File: src/rtl/cache_pkg.sv
// Shared types and helpers for the cache-line burst adaptor.
// Latency: n/a (types and pure functions only).
// Backpressure: n/a.
package cache_pkg;

    typedef enum logic [1:0] {
        IDLE  = 2'd0,
        WRITE = 2'd1,
        READ  = 2'd2,
        RESP  = 2'd3
    } line_adaptor_state_t;

    // Byte address of beat k of a line starting at base. Callers truncate to
    // their own address width, which gives modulo-2^ADDR_W arithmetic.
    function automatic logic [63:0] beat_addr(input logic [63:0] base,
                                              input int unsigned k,
                                              input int unsigned word_w);
        return base + 64'(k) * 64'(word_w / 8);
    endfunction

endpackage

File: src/rtl/cacheline_burst_adaptor_if.sv
// Bundles the cache-side line port and the memory-side word port.
// Latency: n/a (wiring only).
// Backpressure: line_req valid/ready toward the cache, mem valid/ready toward memory.
interface cacheline_burst_adaptor_if #(
    parameter int LINE_W = 256,
    parameter int WORD_W = 32,
    parameter int ADDR_W = 32
);
    // Cache side
    logic              line_req_valid;
    logic              line_req_ready;
    logic              line_req_we;
    logic [ADDR_W-1:0] line_req_addr;
    logic [LINE_W-1:0] line_wdata;
    logic              line_resp_valid;
    logic [LINE_W-1:0] line_rdata;
    // Memory side
    logic              mem_valid;
    logic              mem_we;
    logic [ADDR_W-1:0] mem_addr;
    logic [WORD_W-1:0] mem_wdata;
    logic              mem_ready;
    logic              mem_rvalid;
    logic [WORD_W-1:0] mem_rdata;

    // The adaptor's own view.
    modport slave (
        input  line_req_valid, line_req_we, line_req_addr, line_wdata,
        input  mem_ready, mem_rvalid, mem_rdata,
        output line_req_ready, line_resp_valid, line_rdata,
        output mem_valid, mem_we, mem_addr, mem_wdata
    );

    // The surrounding cache controller and memory.
    modport master (
        output line_req_valid, line_req_we, line_req_addr, line_wdata,
        output mem_ready, mem_rvalid, mem_rdata,
        input  line_req_ready, line_resp_valid, line_rdata,
        input  mem_valid, mem_we, mem_addr, mem_wdata
    );

endinterface

File: src/rtl/burst_ctr.sv
// Beat counter for one burst direction (issue or return), 0..BEATS.
// Latency: count visible the cycle after inc.
// Backpressure: none; caller qualifies inc with its own handshake.
module burst_ctr #(
    parameter int BEATS = 8
) (
    input  logic                  clk,
    input  logic                  rst,
    input  logic                  clr,
    input  logic                  inc,
    output logic [$clog2(BEATS):0] cnt,
    output logic                  last
);
    localparam int CW = $clog2(BEATS) + 1;

    // Count handshaked beats; clear takes priority so a new burst starts at 0.
    always_ff @(posedge clk) begin
        if (rst || clr) begin
            cnt <= '0;
        end else if (inc) begin
            cnt <= cnt + CW'(1);
        end
    end

    assign last = (cnt == CW'(BEATS - 1));

endmodule

File: src/rtl/cacheline_burst_adaptor.sv
// Splits a cache-line write into WORD_W memory beats and gathers a read burst into one line.
// Latency: accept to line_resp_valid >= BEATS+1 cycles (plus read latency and mem stalls).
// Backpressure: one request in flight; line_req_ready only in IDLE, beats held until mem_ready.
module cacheline_burst_adaptor
    import cache_pkg::*;
#(
    parameter int LINE_W = 256,   // integer multiple of WORD_W
    parameter int WORD_W = 32,    // multiple of 8
    parameter int ADDR_W = 32     // at most 64
) (
    input  logic                       clk,
    input  logic                       rst,
    cacheline_burst_adaptor_if.slave   bus
);
    localparam int BEATS = LINE_W / WORD_W;      // power of 2, >= 2
    localparam int IDX_W = $clog2(BEATS);
    localparam int CW    = IDX_W + 1;
    localparam int OFS_W = $clog2(LINE_W / 8);
    localparam logic [ADDR_W-1:0] OFS_MASK = ADDR_W'((64'd1 << OFS_W) - 64'd1);

    line_adaptor_state_t state_q, state_d;

    logic [ADDR_W-1:0] base_q;
    logic [LINE_W-1:0] line_buf;

    logic [CW-1:0]     issue_cnt, ret_cnt;
    logic              issue_last, ret_last;
    logic [IDX_W-1:0]  issue_idx, ret_idx;

    logic              req_ready, accept, beat_acc, ret_ok, issue_pending;
    logic              resp_valid;
    logic              mem_valid_o, mem_we_o;
    logic [ADDR_W-1:0] mem_addr_o, cur_addr;
    logic [WORD_W-1:0] mem_wdata_o, cur_wdata;
    logic [LINE_W-1:0] rdata_o;

    assign issue_idx = issue_cnt[IDX_W-1:0];
    assign ret_idx   = ret_cnt[IDX_W-1:0];

    // Beat address and data are decoded purely from registered state, so they
    // stay put for as long as the memory withholds mem_ready.
    assign cur_addr  = ADDR_W'(beat_addr(64'(base_q), 32'(issue_idx), 32'(WORD_W)));
    assign cur_wdata = line_buf[int'(issue_idx)*WORD_W +: WORD_W];

    assign issue_pending = (state_q == READ) && (issue_cnt < CW'(BEATS));
    assign accept        = bus.line_req_valid && req_ready;
    assign beat_acc      = mem_valid_o && bus.mem_ready;

    // A return is legal only for a beat already issued, counting one being
    // accepted this very cycle so zero-latency memories are supported.
    assign ret_ok = (state_q == READ) && bus.mem_rvalid &&
                    (ret_cnt < (issue_cnt + CW'(beat_acc)));

    burst_ctr #(.BEATS(BEATS)) u_issue_ctr (
        .clk  (clk),
        .rst  (rst),
        .clr  (state_q == IDLE),
        .inc  (beat_acc),
        .cnt  (issue_cnt),
        .last (issue_last)
    );

    burst_ctr #(.BEATS(BEATS)) u_ret_ctr (
        .clk  (clk),
        .rst  (rst),
        .clr  (state_q == IDLE),
        .inc  (ret_ok),
        .cnt  (ret_cnt),
        .last (ret_last)
    );

    // State register; reset aborts any burst in progress.
    always_ff @(posedge clk) begin
        if (rst) begin
            state_q <= IDLE;
        end else begin
            state_q <= state_d;
        end
    end

    // Next state: writes finish on the last beat accepted, reads on the last beat returned.
    always_comb begin
        state_d = state_q;
        case (state_q)
            IDLE:    if (accept) state_d = bus.line_req_we ? WRITE : READ;
            WRITE:   if (beat_acc && issue_last) state_d = RESP;
            READ:    if (ret_ok && ret_last) state_d = RESP;
            RESP:    state_d = IDLE;
            default: state_d = IDLE;
        endcase
    end

    // Outputs: all forced low while rst is high, otherwise decoded from state.
    always_comb begin
        req_ready   = 1'b0;
        resp_valid  = 1'b0;
        mem_valid_o = 1'b0;
        mem_we_o    = 1'b0;
        mem_addr_o  = '0;
        mem_wdata_o = '0;
        rdata_o     = '0;
        if (!rst) begin
            rdata_o = line_buf;
            case (state_q)
                IDLE:  req_ready = 1'b1;
                WRITE: begin
                    mem_valid_o = 1'b1;
                    mem_we_o    = 1'b1;
                    mem_addr_o  = cur_addr;
                    mem_wdata_o = cur_wdata;
                end
                READ: begin
                    if (issue_pending) begin
                        mem_valid_o = 1'b1;
                        mem_addr_o  = cur_addr;
                    end
                end
                RESP:    resp_valid = 1'b1;
                default: ;
            endcase
        end
    end

    // Line buffer: loaded on accept, patched one word per legal read return.
    always_ff @(posedge clk) begin
        if (rst) begin
            base_q   <= '0;
            line_buf <= '0;
        end else if (accept) begin
            base_q   <= bus.line_req_addr & ~OFS_MASK;
            line_buf <= bus.line_wdata;
        end else if (ret_ok) begin
            line_buf[int'(ret_idx)*WORD_W +: WORD_W] <= bus.mem_rdata;
        end
    end

    assign bus.line_req_ready  = req_ready;
    assign bus.line_resp_valid = resp_valid;
    assign bus.line_rdata      = rdata_o;
    assign bus.mem_valid       = mem_valid_o;
    assign bus.mem_we          = mem_we_o;
    assign bus.mem_addr        = mem_addr_o;
    assign bus.mem_wdata       = mem_wdata_o;

endmodule

File: src/flat_wrapper.sv
// flat-port wrapper written by rule: the top's interface ports become plain ports
module cacheline_burst_adaptor_flat import cache_pkg::*;
#(
    parameter int LINE_W = 256,                                
    parameter int WORD_W = 32,                    
    parameter int ADDR_W = 32                  
)
  (clk, rst, bus_line_req_valid, bus_line_req_we, bus_line_req_addr, bus_line_wdata, bus_mem_ready, bus_mem_rvalid, bus_mem_rdata, bus_line_req_ready, bus_line_resp_valid, bus_line_rdata, bus_mem_valid, bus_mem_we, bus_mem_addr, bus_mem_wdata);
  cacheline_burst_adaptor_if #(.LINE_W(LINE_W), .WORD_W(WORD_W), .ADDR_W(ADDR_W)) bus_i ();
  input  logic clk;
  input  logic rst;
  input wire logic [$bits(bus_i.line_req_valid)-1:0] bus_line_req_valid;
  input wire logic [$bits(bus_i.line_req_we)-1:0] bus_line_req_we;
  input wire logic [$bits(bus_i.line_req_addr)-1:0] bus_line_req_addr;
  input wire logic [$bits(bus_i.line_wdata)-1:0] bus_line_wdata;
  input wire logic [$bits(bus_i.mem_ready)-1:0] bus_mem_ready;
  input wire logic [$bits(bus_i.mem_rvalid)-1:0] bus_mem_rvalid;
  input wire logic [$bits(bus_i.mem_rdata)-1:0] bus_mem_rdata;
  output wire logic [$bits(bus_i.line_req_ready)-1:0] bus_line_req_ready;
  output wire logic [$bits(bus_i.line_resp_valid)-1:0] bus_line_resp_valid;
  output wire logic [$bits(bus_i.line_rdata)-1:0] bus_line_rdata;
  output wire logic [$bits(bus_i.mem_valid)-1:0] bus_mem_valid;
  output wire logic [$bits(bus_i.mem_we)-1:0] bus_mem_we;
  output wire logic [$bits(bus_i.mem_addr)-1:0] bus_mem_addr;
  output wire logic [$bits(bus_i.mem_wdata)-1:0] bus_mem_wdata;
  assign bus_i.line_req_valid = bus_line_req_valid;
  assign bus_i.line_req_we = bus_line_req_we;
  assign bus_i.line_req_addr = bus_line_req_addr;
  assign bus_i.line_wdata = bus_line_wdata;
  assign bus_i.mem_ready = bus_mem_ready;
  assign bus_i.mem_rvalid = bus_mem_rvalid;
  assign bus_i.mem_rdata = bus_mem_rdata;
  assign bus_line_req_ready = bus_i.line_req_ready;
  assign bus_line_resp_valid = bus_i.line_resp_valid;
  assign bus_line_rdata = bus_i.line_rdata;
  assign bus_mem_valid = bus_i.mem_valid;
  assign bus_mem_we = bus_i.mem_we;
  assign bus_mem_addr = bus_i.mem_addr;
  assign bus_mem_wdata = bus_i.mem_wdata;
  cacheline_burst_adaptor #(.LINE_W(LINE_W), .WORD_W(WORD_W), .ADDR_W(ADDR_W)) u_core (.clk(clk), .rst(rst), .bus(bus_i));
endmodule
File: config.mk
export PLATFORM = asap7
export DESIGN_NAME = cacheline_burst_adaptor_flat
export DESIGN_NICKNAME = d
export VERILOG_FILES = /design/src/rtl/cache_pkg.sv /design/src/rtl/cacheline_burst_adaptor_if.sv /design/src/rtl/burst_ctr.sv /design/src/rtl/cacheline_burst_adaptor.sv /design/src/flat_wrapper.sv
export SDC_FILE = /design/constraint.sdc
export NUM_CORES = 1
export LEC_CHECK = 0
export BUFFER_PORTS_ARGS = -buffer_cell BUFx2_ASAP7_75t_R
export CORE_MARGIN = 1
export CORE_UTILIZATION = 48
export CORNER = TC
export DETAILED_ROUTE_END_ITERATION = 10
export PLACE_DENSITY_LB_ADDON = 0.25
export SETUP_SLACK_MARGIN = 20.0
export SLEW_MARGIN = 10
export SYNTH_ARGS = -nofsm -noshare
export SYNTH_HDL_FRONTEND = slang
export SYNTH_SLANG_ARGS = --single-unit
File: constraint.sdc
# times in ps, capacitances in fF
create_clock -name clk -period 375 [get_ports clk]
set_input_delay 37.5 -clock clk [delete_from_list [all_inputs] [get_ports clk]]
set_output_delay 37.5 -clock clk [all_outputs]
set_load 10 [all_outputs]
Yosys cells after proc, flatten, opt, wreduce, memory -nomap -nowiden --
Index checks and enable logic that the tools add are counted.
Operators by class: add/subtract/negate cells 5, $lt $le $gt $ge 2, equal/unequal tests 8, shift-type cells 3, muxes and demuxes 23, reduce and logical (&&, ||, !) cells 11
Operators by type and width (count):
- 256-bit 2-to-1 mux | 3
- 256-bit bitwise mux | 1
- 32-bit by 33-bit variable shift with 256-bit output, first input constant | 1
- 256-bit by 9-bit indexed part select with 32-bit output | 1
- 32-bit by 33-bit indexed part select with 256-bit output | 1
- 32-bit 2-to-1 mux | 4
- 32-bit one-hot mux with 2 select lines | 1
- 8-bit negator with 33-bit output | 1
- 32-bit by 5-bit adder with 32-bit output | 1
- 4-bit by 1-bit adder with 4-bit output, second input constant | 2
- 4-bit by 3-bit equality test with 1-bit output, second input constant | 2
- 1-bit 2-to-1 mux | 8
- 2-bit 2-to-1 mux | 4
- 2-bit one-hot mux with 4 select lines | 1
- 1-bit logical AND | 7
- 4-bit by 1-bit adder with 4-bit output | 1
- 2-bit equality test, second input constant | 2
- 4-bit less-than comparator | 1
- 4-bit less-than comparator, second input constant | 1
- 2-bit by 1-bit != test with 1-bit output, second input constant | 2
- 3-bit AND reduction | 1
- 2-bit by 1-bit equality test with 1-bit output, second input constant | 1
- 2-bit zero test | 1
- 2-bit != test, second input constant | 1
- 3 further kinds | 3
Storage, ports and cells: bits in registers 293, input port bits 326

Depth between registers and ports, before layout --
Gate-level depths: netlist (run 1).
depth in word-level cells 12, depth in mapped cells 10, mapped depth without buffers 9

Modules after synthesis --
From an unflattened synthesis (run 1), not the netlist that was laid out.
Unflattened totals: cell total of the unflattened synthesis 2456, area, all modules 285.126 µm²
Modules (own cells, without submodules):
- cacheline_burst_adaptor | instances 1, cells each 2410, area each 279.528 µm²
- burst_ctr | instances 2, cells each 23, area each 2.799 µm²

Worst setup path before layout (run 1) --
OpenSTA, ideal clock, no wires.
path type register to register, start reg u_core.state_q[0], end reg u_core.line_buf[218], data arrival time 356.4 ps, required time 357.1 ps, path slack 0.7 ps, stages on the path, launching flop included 11, path buffers 1, cells stage by stage DFFHQNx1 -> INVx1 -> OR4x1 -> AND2x4 -> INVx4 -> AO221x2 -> AND3x4 -> OA211x2 -> BUFx2 -> AO32x1 -> OA21x2
Between the ends: word-level cells in the longest chain between the ends 10, elaborated cells between the ends (all ways) 17
RTL lines:
- start: declaration | line cacheline_burst_adaptor.sv:21 | line_adaptor_state_t state_q, state_d;
- start signal: assignment | line cacheline_burst_adaptor.sv:77 | state_q <= state_d;
- 2-bit equality test | line cacheline_burst_adaptor.sv:45, cacheline_burst_adaptor.sv:104
- 1-bit logical AND | line cacheline_burst_adaptor.sv:45 | assign issue_pending = (state_q == READ) && (issue_cnt < CW'(BEATS));
- 1-bit 2-to-1 mux | line cacheline_burst_adaptor.sv:113 | if (issue_pending) begin
- 1-bit one-hot mux with 2 select lines (*) | line cacheline_burst_adaptor.sv:104 | case (state_q)
- 1-bit 2-to-1 mux (*) | line cacheline_burst_adaptor.sv:102 | if (!rst) begin
- net bus_mem_valid | line flat_wrapper.sv:22 | output wire logic [$bits(bus_i.mem_valid)-1:0] bus_mem_valid;
- 1-bit logical AND (*) | line cacheline_burst_adaptor.sv:47 | assign beat_acc = mem_valid_o && bus.mem_ready;
- 4-bit by 1-bit adder with 4-bit output (*) | line cacheline_burst_adaptor.sv:52 | (ret_cnt < (issue_cnt + CW'(beat_acc)));
- 4-bit less-than comparator (*) | line cacheline_burst_adaptor.sv:52
- 1-bit logical AND (*) | line cacheline_burst_adaptor.sv:51 | assign ret_ok = (state_q == READ) && bus.mem_rvalid &&
- 2-bit nonzero test (no source line) (*)
- end signal: assignment | line cacheline_burst_adaptor.sv:131 | line_buf <= bus.line_wdata;
- end signal: indexed assignment | line cacheline_burst_adaptor.sv:133 | line_buf[int'(ret_idx)*WORD_W +: WORD_W] <= bus.mem_rdata;
- end: declaration | line cacheline_burst_adaptor.sv:24 | logic [LINE_W-1:0] line_buf;
Mark *: on every way through the listed nets, which the timed path passes. The rest lies on a longest branch. A chain may end at the register's enable or synchronous reset.

Worst setup path in the final report (run 1) --
start reg u_core.u_issue_ctr.cnt[0], end out bus_mem_wdata[19]
Between the ends: word-level cells in the longest chain between the ends 3
RTL lines:
- start: declaration | line burst_ctr.sv:11 | output logic [$clog2(BEATS):0] cnt,
- start signal: assignment | line burst_ctr.sv:21 | cnt <= cnt + CW'(1);
- 256-bit by 9-bit indexed part select with 32-bit output | line cacheline_burst_adaptor.sv:43 | assign cur_wdata = line_buf[int'(issue_idx)*WORD_W +: WORD_W];
- 32-bit 2-to-1 mux | line cacheline_burst_adaptor.sv:104
- 32-bit 2-to-1 mux | line cacheline_burst_adaptor.sv:102
- end: declaration | line flat_wrapper.sv:25 | output wire logic [$bits(bus_i.mem_wdata)-1:0] bus_mem_wdata;
No other way between the ends.

==> results.py, run 1 <==
metrics = {
    "finish": {
        "diodes": 0,
        "final_core_util_pct": 67.5,
        "area_growth_pct": 39.6,
        "final_cell_area_um2": 373,
        "fill_cells": 2572,
        "layout.nets": 3556,
        "layout-drive-gt1-share_pct": 54.0,
    },
    "yosys": {
        "synth_ff_type": "DFFHQNx1",
        "ys_warn_count": 1,
        "synthDistinctLibCells": 38,
        "synth-seq-area-share_pct": 31.9,
        "synth_seq_cells": 293,
        "netlist_area_um2": 267,
        "synth_area_per_cell_um2": 0.119,
        "async_flop_share_pct": 0,
        "synthCells": 2242,
    },
    "sta": {
        "hold_viol": 0,
        "maxSlewViolCount": 22,
        "max_slew_margin_pct": -1.32,
        "setup_violations": 332,
        "fin_skew_ps": 7.65,
        "setup_tns_ps": -7975,
        "period_share_pct": 123,
        "worst_pin_slew_ps": 324,
        "worst_slack_ps": -84.7,
        "layout_min_cycle_time_ps": 460,
        "rsz0062_at_grt": "yes",
        "fmaxAchievable_mhz": 2180,
    },
    "grt": {
        "grt_overflow": 0,
        "grt_pass1_vias": 26200,
        "grtUsageTotal_pct": 19.3,
        "grt_start_max_net_pins": 92,
        "grt_pass1_wl_um": 15500,
    },
    "setup_path": {
        "critPathCaptureType": "primary output",
        "r2r_slack_ps": -39,
        "worstPathCellList": "BUFx10 -> OA211x2 -> OR3x1 -> OA211x2 -> BUFx6f",
        "path_common_cell": "OA211x2",
        "worstSetupPathType": "flip-flop to primary output",
        "slowest_delay_ps": 77,
        "critPathRequiredTime_ps": 338,
        "arrival_ps": 422,
        "critical_path_buf_inv_count": 2,
        "cp_top_family": "compound AO/OA/AOI/OAI gates",
        "cp-start-kind": "flip-flop",
        "slowest_stage": "DFFHQNx2",
        "path_max_fanout": 45,
    },
    "placed_design": {
        "globalplace.congestion": 0.617,
        "dpl_cell_area_um2": 313,
        "dp_hpwl_um": 7160,
        "portBuffers": 642,
    },
    "detailed_routing": {
        "dr.pass1.iters": 5,
        "drc_errors": 0,
        "drt-initial-drc-count": 935,
        "vias_per_cell": 8.70,
        "routedWlPerCell_um": 3.33,
        "num_vias": 29700,
        "wirelength_um": 11400,
        "drt.antenna.violating_nets": 0,
    },
    "cts": {
        "clock_sinks": 293,
        "path_clk_slew_ps": 18,
        "cts_tree": "built",
        "clk_latency_ps": 89,
        "cts_buffers": 18,
        "htree_levels": 1,
        "clk_path_buf_depth": 3,
        "cts-root-buf": "BUFx8",
    },
    "status": {
        "violations": "slew limit, setup timing",
        "status": "finished, violations left",
    },
    "power": {
        "p_per_area_nw_per_um2": 7020,
        "irDropWorstVdd_uv": 3480,
        "p_leak_nw": 424,
        "power_mw": 2.62,
    },
    "worst_hold_path": {
        "holdCritPathClass": "input pin to flip-flop",
    },
    "floorplan": {
        "rows": 87,
        "die_h_um": 25.6,
        "core-area_um2": 553,
        "die_w_um": 25.6,
        "num_io_pins": 650,
        "die-area_um2": 656,
        "start_util_pct": 48.4,
    },
    "run": {
        "maxCapViolations": 0,
    },
}
cell usage after synthesis, types with 2 or more instances:
master	count	area, um^2
NOR2x1	320	28.0
DFFHQNx1	293	85.4
AO32x1	224	26.1
BUFx2	214	15.6
OA211x2	198	23.1
AO21x1	173	15.1
INVx1	146	6.39
AO21x2	121	12.3
NAND2x1	105	9.19
OR3x1	104	9.10
OA21x2	95	9.70
AND3x1	75	6.56
AOI21x1	36	4.20
AND4x1	32	3.27
OAI21x1	29	3.38
BUFx6f	24	3.50
BUFx3	11	0.962
AND2x2	9	0.787
AO211x2	4	0.933
NOR2x2	4	0.583
OR2x2	4	0.350
BUFx4f	3	0.350
BUFx5	2	0.233
OR4x1	2	0.204
cell usage in the layout (no fill, tap or decap), drive strengths merged, types with 36 or more instances in the layout:
cell type  instances
AND3              76
AO21             294
AO32             224
AOI21             36
BUF             1249
DFFHQN           293
INV              151
NAND2            106
NOR2             324
OA21              95
OA211            198
OR3              105
worst reg2reg max path: stages, from the launching register on:
cell and delay [ps]:
DFFHQNx2 77, BUFx3 29, OR4x1 32, AO21x2 35, OR2x2 29, BUFx3 19
OAI21x1 12, BUFx3 25, AO211x2 44, BUFx6f 30, BUFx12f 17, AND3x1 26
OA21x2 23
cell families after synthesis:
kind of cell / Yosys count / share of synthesized area, %
AO/OA/AOI/OAI: 882 / 35.6
XOR/XNOR: 3 / 0.185
buffers and inverters: 402 / 10.2
other: 1 / 0.0164
adder cells (fa/ha/maj): 1 / 0.0491
AND/OR/NAND/NOR: 660 / 22.0
flip-flops: 293 / 31.9
power by group:
group          switching [mW]  internal (mW)
Combinational           0.408          0.340
Clock                   0.361          0.436
Sequential             0.0628           1.01
metal layers:
metal | routed length [um] | part of all wire (%) | GRT usage (%)
M7 | 2 | 0.018 | 0
M6 | 7 | 0.061 | 0
M5 | 556 | 4.9 | 5.04
M4 | 2340 | 21 | 9.19
M3 | 5200 | 46 | 37.5
M2 | 3270 | 29 | 42.6
area by class of cell:
cell class / instances / area, um^2 / share of cell area [%]
Inverter: 148 / 6.63 / 1.78
Multi-Input combinational cell: 1546 / 158 / 42.3
Sequential cell: 293 / 85.5 / 22.9
Tap cell: 174 / 5.07 / 1.36
Clock inverter: 3 / 0.277 / 0.0742
Tie cell: 2 / 0.0875 / 0.0234
Clock buffer: 28 / 7.70 / 2.06
Timing Repair Buffer: 1221 / 110 / 29.6
timing repair:
action                                  in CTS  in global routing
endpoints found under the setup margin     320                418
hold buffers                               354                 21
hold endpoints to repair                   254                 21
pin swaps                                  104                 91
setup buffers                               30                 11
gates resized for setup                    352                106
cloned                                      38                 13
state kept, by name (all words and copies together), names as in the netlist:
register and count:
u_core.base_q 27, u_core.line_buf 256, u_core.state_q 2, u_core.u_issue_ctr.cnt 4
u_core.u_ret_ctr.cnt 4
final timing paths:
| check | startpoint | end | depth (start not counted) |
|---|---|---|---|
| min reg2reg | u_core.u_ret_ctr.cnt[3] | u_core.u_ret_ctr.cnt[3] | 1 |
| max reg2reg | u_core.u_issue_ctr.cnt[0] | u_core.line_buf[199] | 12 |
| max | u_core.u_issue_ctr.cnt[0] | bus_mem_wdata[19] | 5 |
| min | bus_line_wdata[65] | u_core.line_buf[65] | 4 |
stage by stage:
stage	worst slack, ps	cells	hold slack, ps
4_1_cts	-45.2	3370	0.0261
6_report	-84.7	3415	2.95
3_5_place_dp	-6.09	2917	62.3
5_1_grt	-86.1	3415	-0.448
2_1_floorplan	4.41	2243	48.3
3_3_place_gp	-3.06	2917	61.9
Note: power is estimated with default switching activity, not from simulation.
==> run 2, diff against run 1 <==
--- a/config.mk
+++ b/config.mk
@@ -10,6 +10,7 @@
 export CORE_UTILIZATION = 48
 export CORNER = TC
 export DETAILED_ROUTE_END_ITERATION = 10
+export HOLD_SLACK_MARGIN = 3.0
 export PLACE_DENSITY_LB_ADDON = 0.25
 export SETUP_SLACK_MARGIN = 20.0
 export SLEW_MARGIN = 10
==> run 2 against run 1 <==
  * The run ends with setup timing unresolved
  * Clock-buffer cell count is the same
  * Total power grew 0.77%
  * Critical endpoint is now bus_mem_wdata[3]
  * Die area did not move
  * Setup slack better by 27 ps
  * Highest routed layer is now M6
  * Largest cell class unchanged
==> results.py, run 2 (synthesis gave the netlist of run 1 again) <==
metrics = {
    "floorplan": {
        "core-area_um2": 553,
        "die-area_um2": 656,
        "die_w_um": 25.6,
        "num_io_pins": 650,
        "start_util_pct": 48.4,
        "die_h_um": 25.6,
        "rows": 87,
    },
    "worst_hold_path": {
        "holdCritPathClass": "input pin to flip-flop",
    },
    "cts": {
        "clk_latency_ps": 90,
        "cts_buffers": 18,
        "cts_tree": "built",
        "htree_levels": 1,
        "clock_sinks": 293,
        "cts-root-buf": "BUFx8",
        "clk_path_buf_depth": 3,
        "path_clk_slew_ps": 28,
    },
    "finish": {
        "top_regs": "u_core.line_buf (256), u_core.base_q (27)",
        "diodes": 0,
        "mostFrequentLayoutCells": "1,080 x BUFx2, 291 x NOR2x1, 290 x DFFHQNx1",
        "fill_cells": 2526,
        "area_growth_pct": 42.8,
        "layout-drive-gt1-share_pct": 55.6,
        "final_core_util_pct": 69.1,
        "instances_no_fill": 3544,
        "final_common_cell": "BUFx2",
        "layout.nets": 3685,
        "top_register": "u_core.line_buf",
        "final_cell_area_um2": 382,
        "largest_reg_flops": 256,
    },
    "sta": {
        "setup_tns_ps": -7848,
        "fmaxAchievable_mhz": 2310,
        "layout_min_cycle_time_ps": 433,
        "worst_pin_slew_ps": 302,
        "max_slew_margin_pct": 5.62,
        "fin_skew_ps": 8.39,
        "setup_violations": 347,
        "worst_slack_ps": -57.5,
        "rsz0062_at_grt": "yes",
        "hold_viol": 0,
        "whs_ps": 4.49,
        "period_share_pct": 115,
        "maxSlewViolCount": 0,
    },
    "detailed_routing": {
        "routedWlPerCell_um": 3.26,
        "drc_errors": 0,
        "wirelength_um": 11500,
        "wirelength_m2_um": 3330,
        "num_vias": 30500,
        "top_layer": "M6",
        "wl_m3_um": 5240,
        "wl_m4_um": 2350,
        "drt-initial-drc-count": 1006,
        "drt.antenna.violating_nets": 0,
        "dr.pass1.iters": 4,
        "vias_per_cell": 8.60,
    },
    "power": {
        "power_mw": 2.64,
        "irDropWorstVdd_uv": 3170,
        "p_leak_nw": 432,
        "p_per_area_nw_per_um2": 6920,
    },
    "run": {
        "maxCapViolations": 0,
    },
    "grt": {
        "grt_overflow": 0,
        "grt_pass1_vias": 27100,
        "grt_pass1_wl_um": 15900,
        "grtUsageTotal_pct": 19.7,
        "grt_start_max_net_pins": 92,
    },
    "setup_path": {
        "critPathCaptureType": "primary output",
        "path_max_fanout": 45,
        "r2r_slack_ps": -37,
        "critPathRequiredTime_ps": 338,
        "arrival_ps": 395,
        "cp-start-kind": "flip-flop",
        "worstSetupPathType": "flip-flop to primary output",
    },
    "status": {
        "status": "finished, violations left",
        "violations": "setup timing",
    },
    "placed_design": {
        "place_ws_ps": -6.09,
        "globalplace.congestion": 0.617,
        "portBuffers": 642,
        "dpl_cell_area_um2": 313,
        "dp_cells": 2917,
        "dp_hpwl_um": 7160,
    },
}
[run 2: cell type report]
class	count	area (um^2)	area share, %
clock buffers	28	7.70	2.01
clock inverters	3	0.277	0.0725
inverters	148	6.63	1.74
multi-input cells	1546	158	41.2
flip-flops and latches	293	85.5	22.4
well taps	174	5.07	1.33
tie cells	2	0.0875	0.0229
repair buffers	1350	119	31.2
[run 2: what timing repair did]
| item | in CTS | in global routing |
|---|---|---|
| hold buffers | 491 | 10 |
| resized for setup | 352 | 86 |
| pin swaps | 104 | 95 |
| endpoints found under the hold margin | 254 | 10 |
| gates cloned | 38 | 14 |
| endpoints found under the setup margin | 320 | 368 |
| setup buffers | 30 | 12 |
[run 2: power breakdown]
part           internal [mW]  leakage, nW  total, mW  switching [mW]
Clock                  0.436         12.3      0.797           0.361
Combinational          0.355          353      0.769           0.414
Sequential              1.01         65.7       1.08          0.0622
[run 2: worst paths after layout]
check             cells after the start                 startpoint                      end
setup / recovery                      5  u_core.u_issue_ctr.cnt[0]         bus_mem_wdata[3]
hold / removal                        3           bus_mem_rdata[4]     u_core.line_buf[132]
setup reg to reg                     12  u_core.u_issue_ctr.cnt[0]     u_core.line_buf[201]
hold reg to reg                       1    u_core.u_ret_ctr.cnt[3]  u_core.u_ret_ctr.cnt[3]
[run 2: per-layer routing]
metal	vias up	track usage, %
M1	10300	-
M2	15400	43.3
M3	4034	38.4
M4	659	9.41
M5	6	5.55
M6	0	0
M7	-	0
[run 2: critical path: stages, from the launching register on]
cell and delay [ps]:
DFFHQNx2 77, BUFx10 38, OA211x2 66, OR3x1 29, OA211x2 39, BUFx6f 25
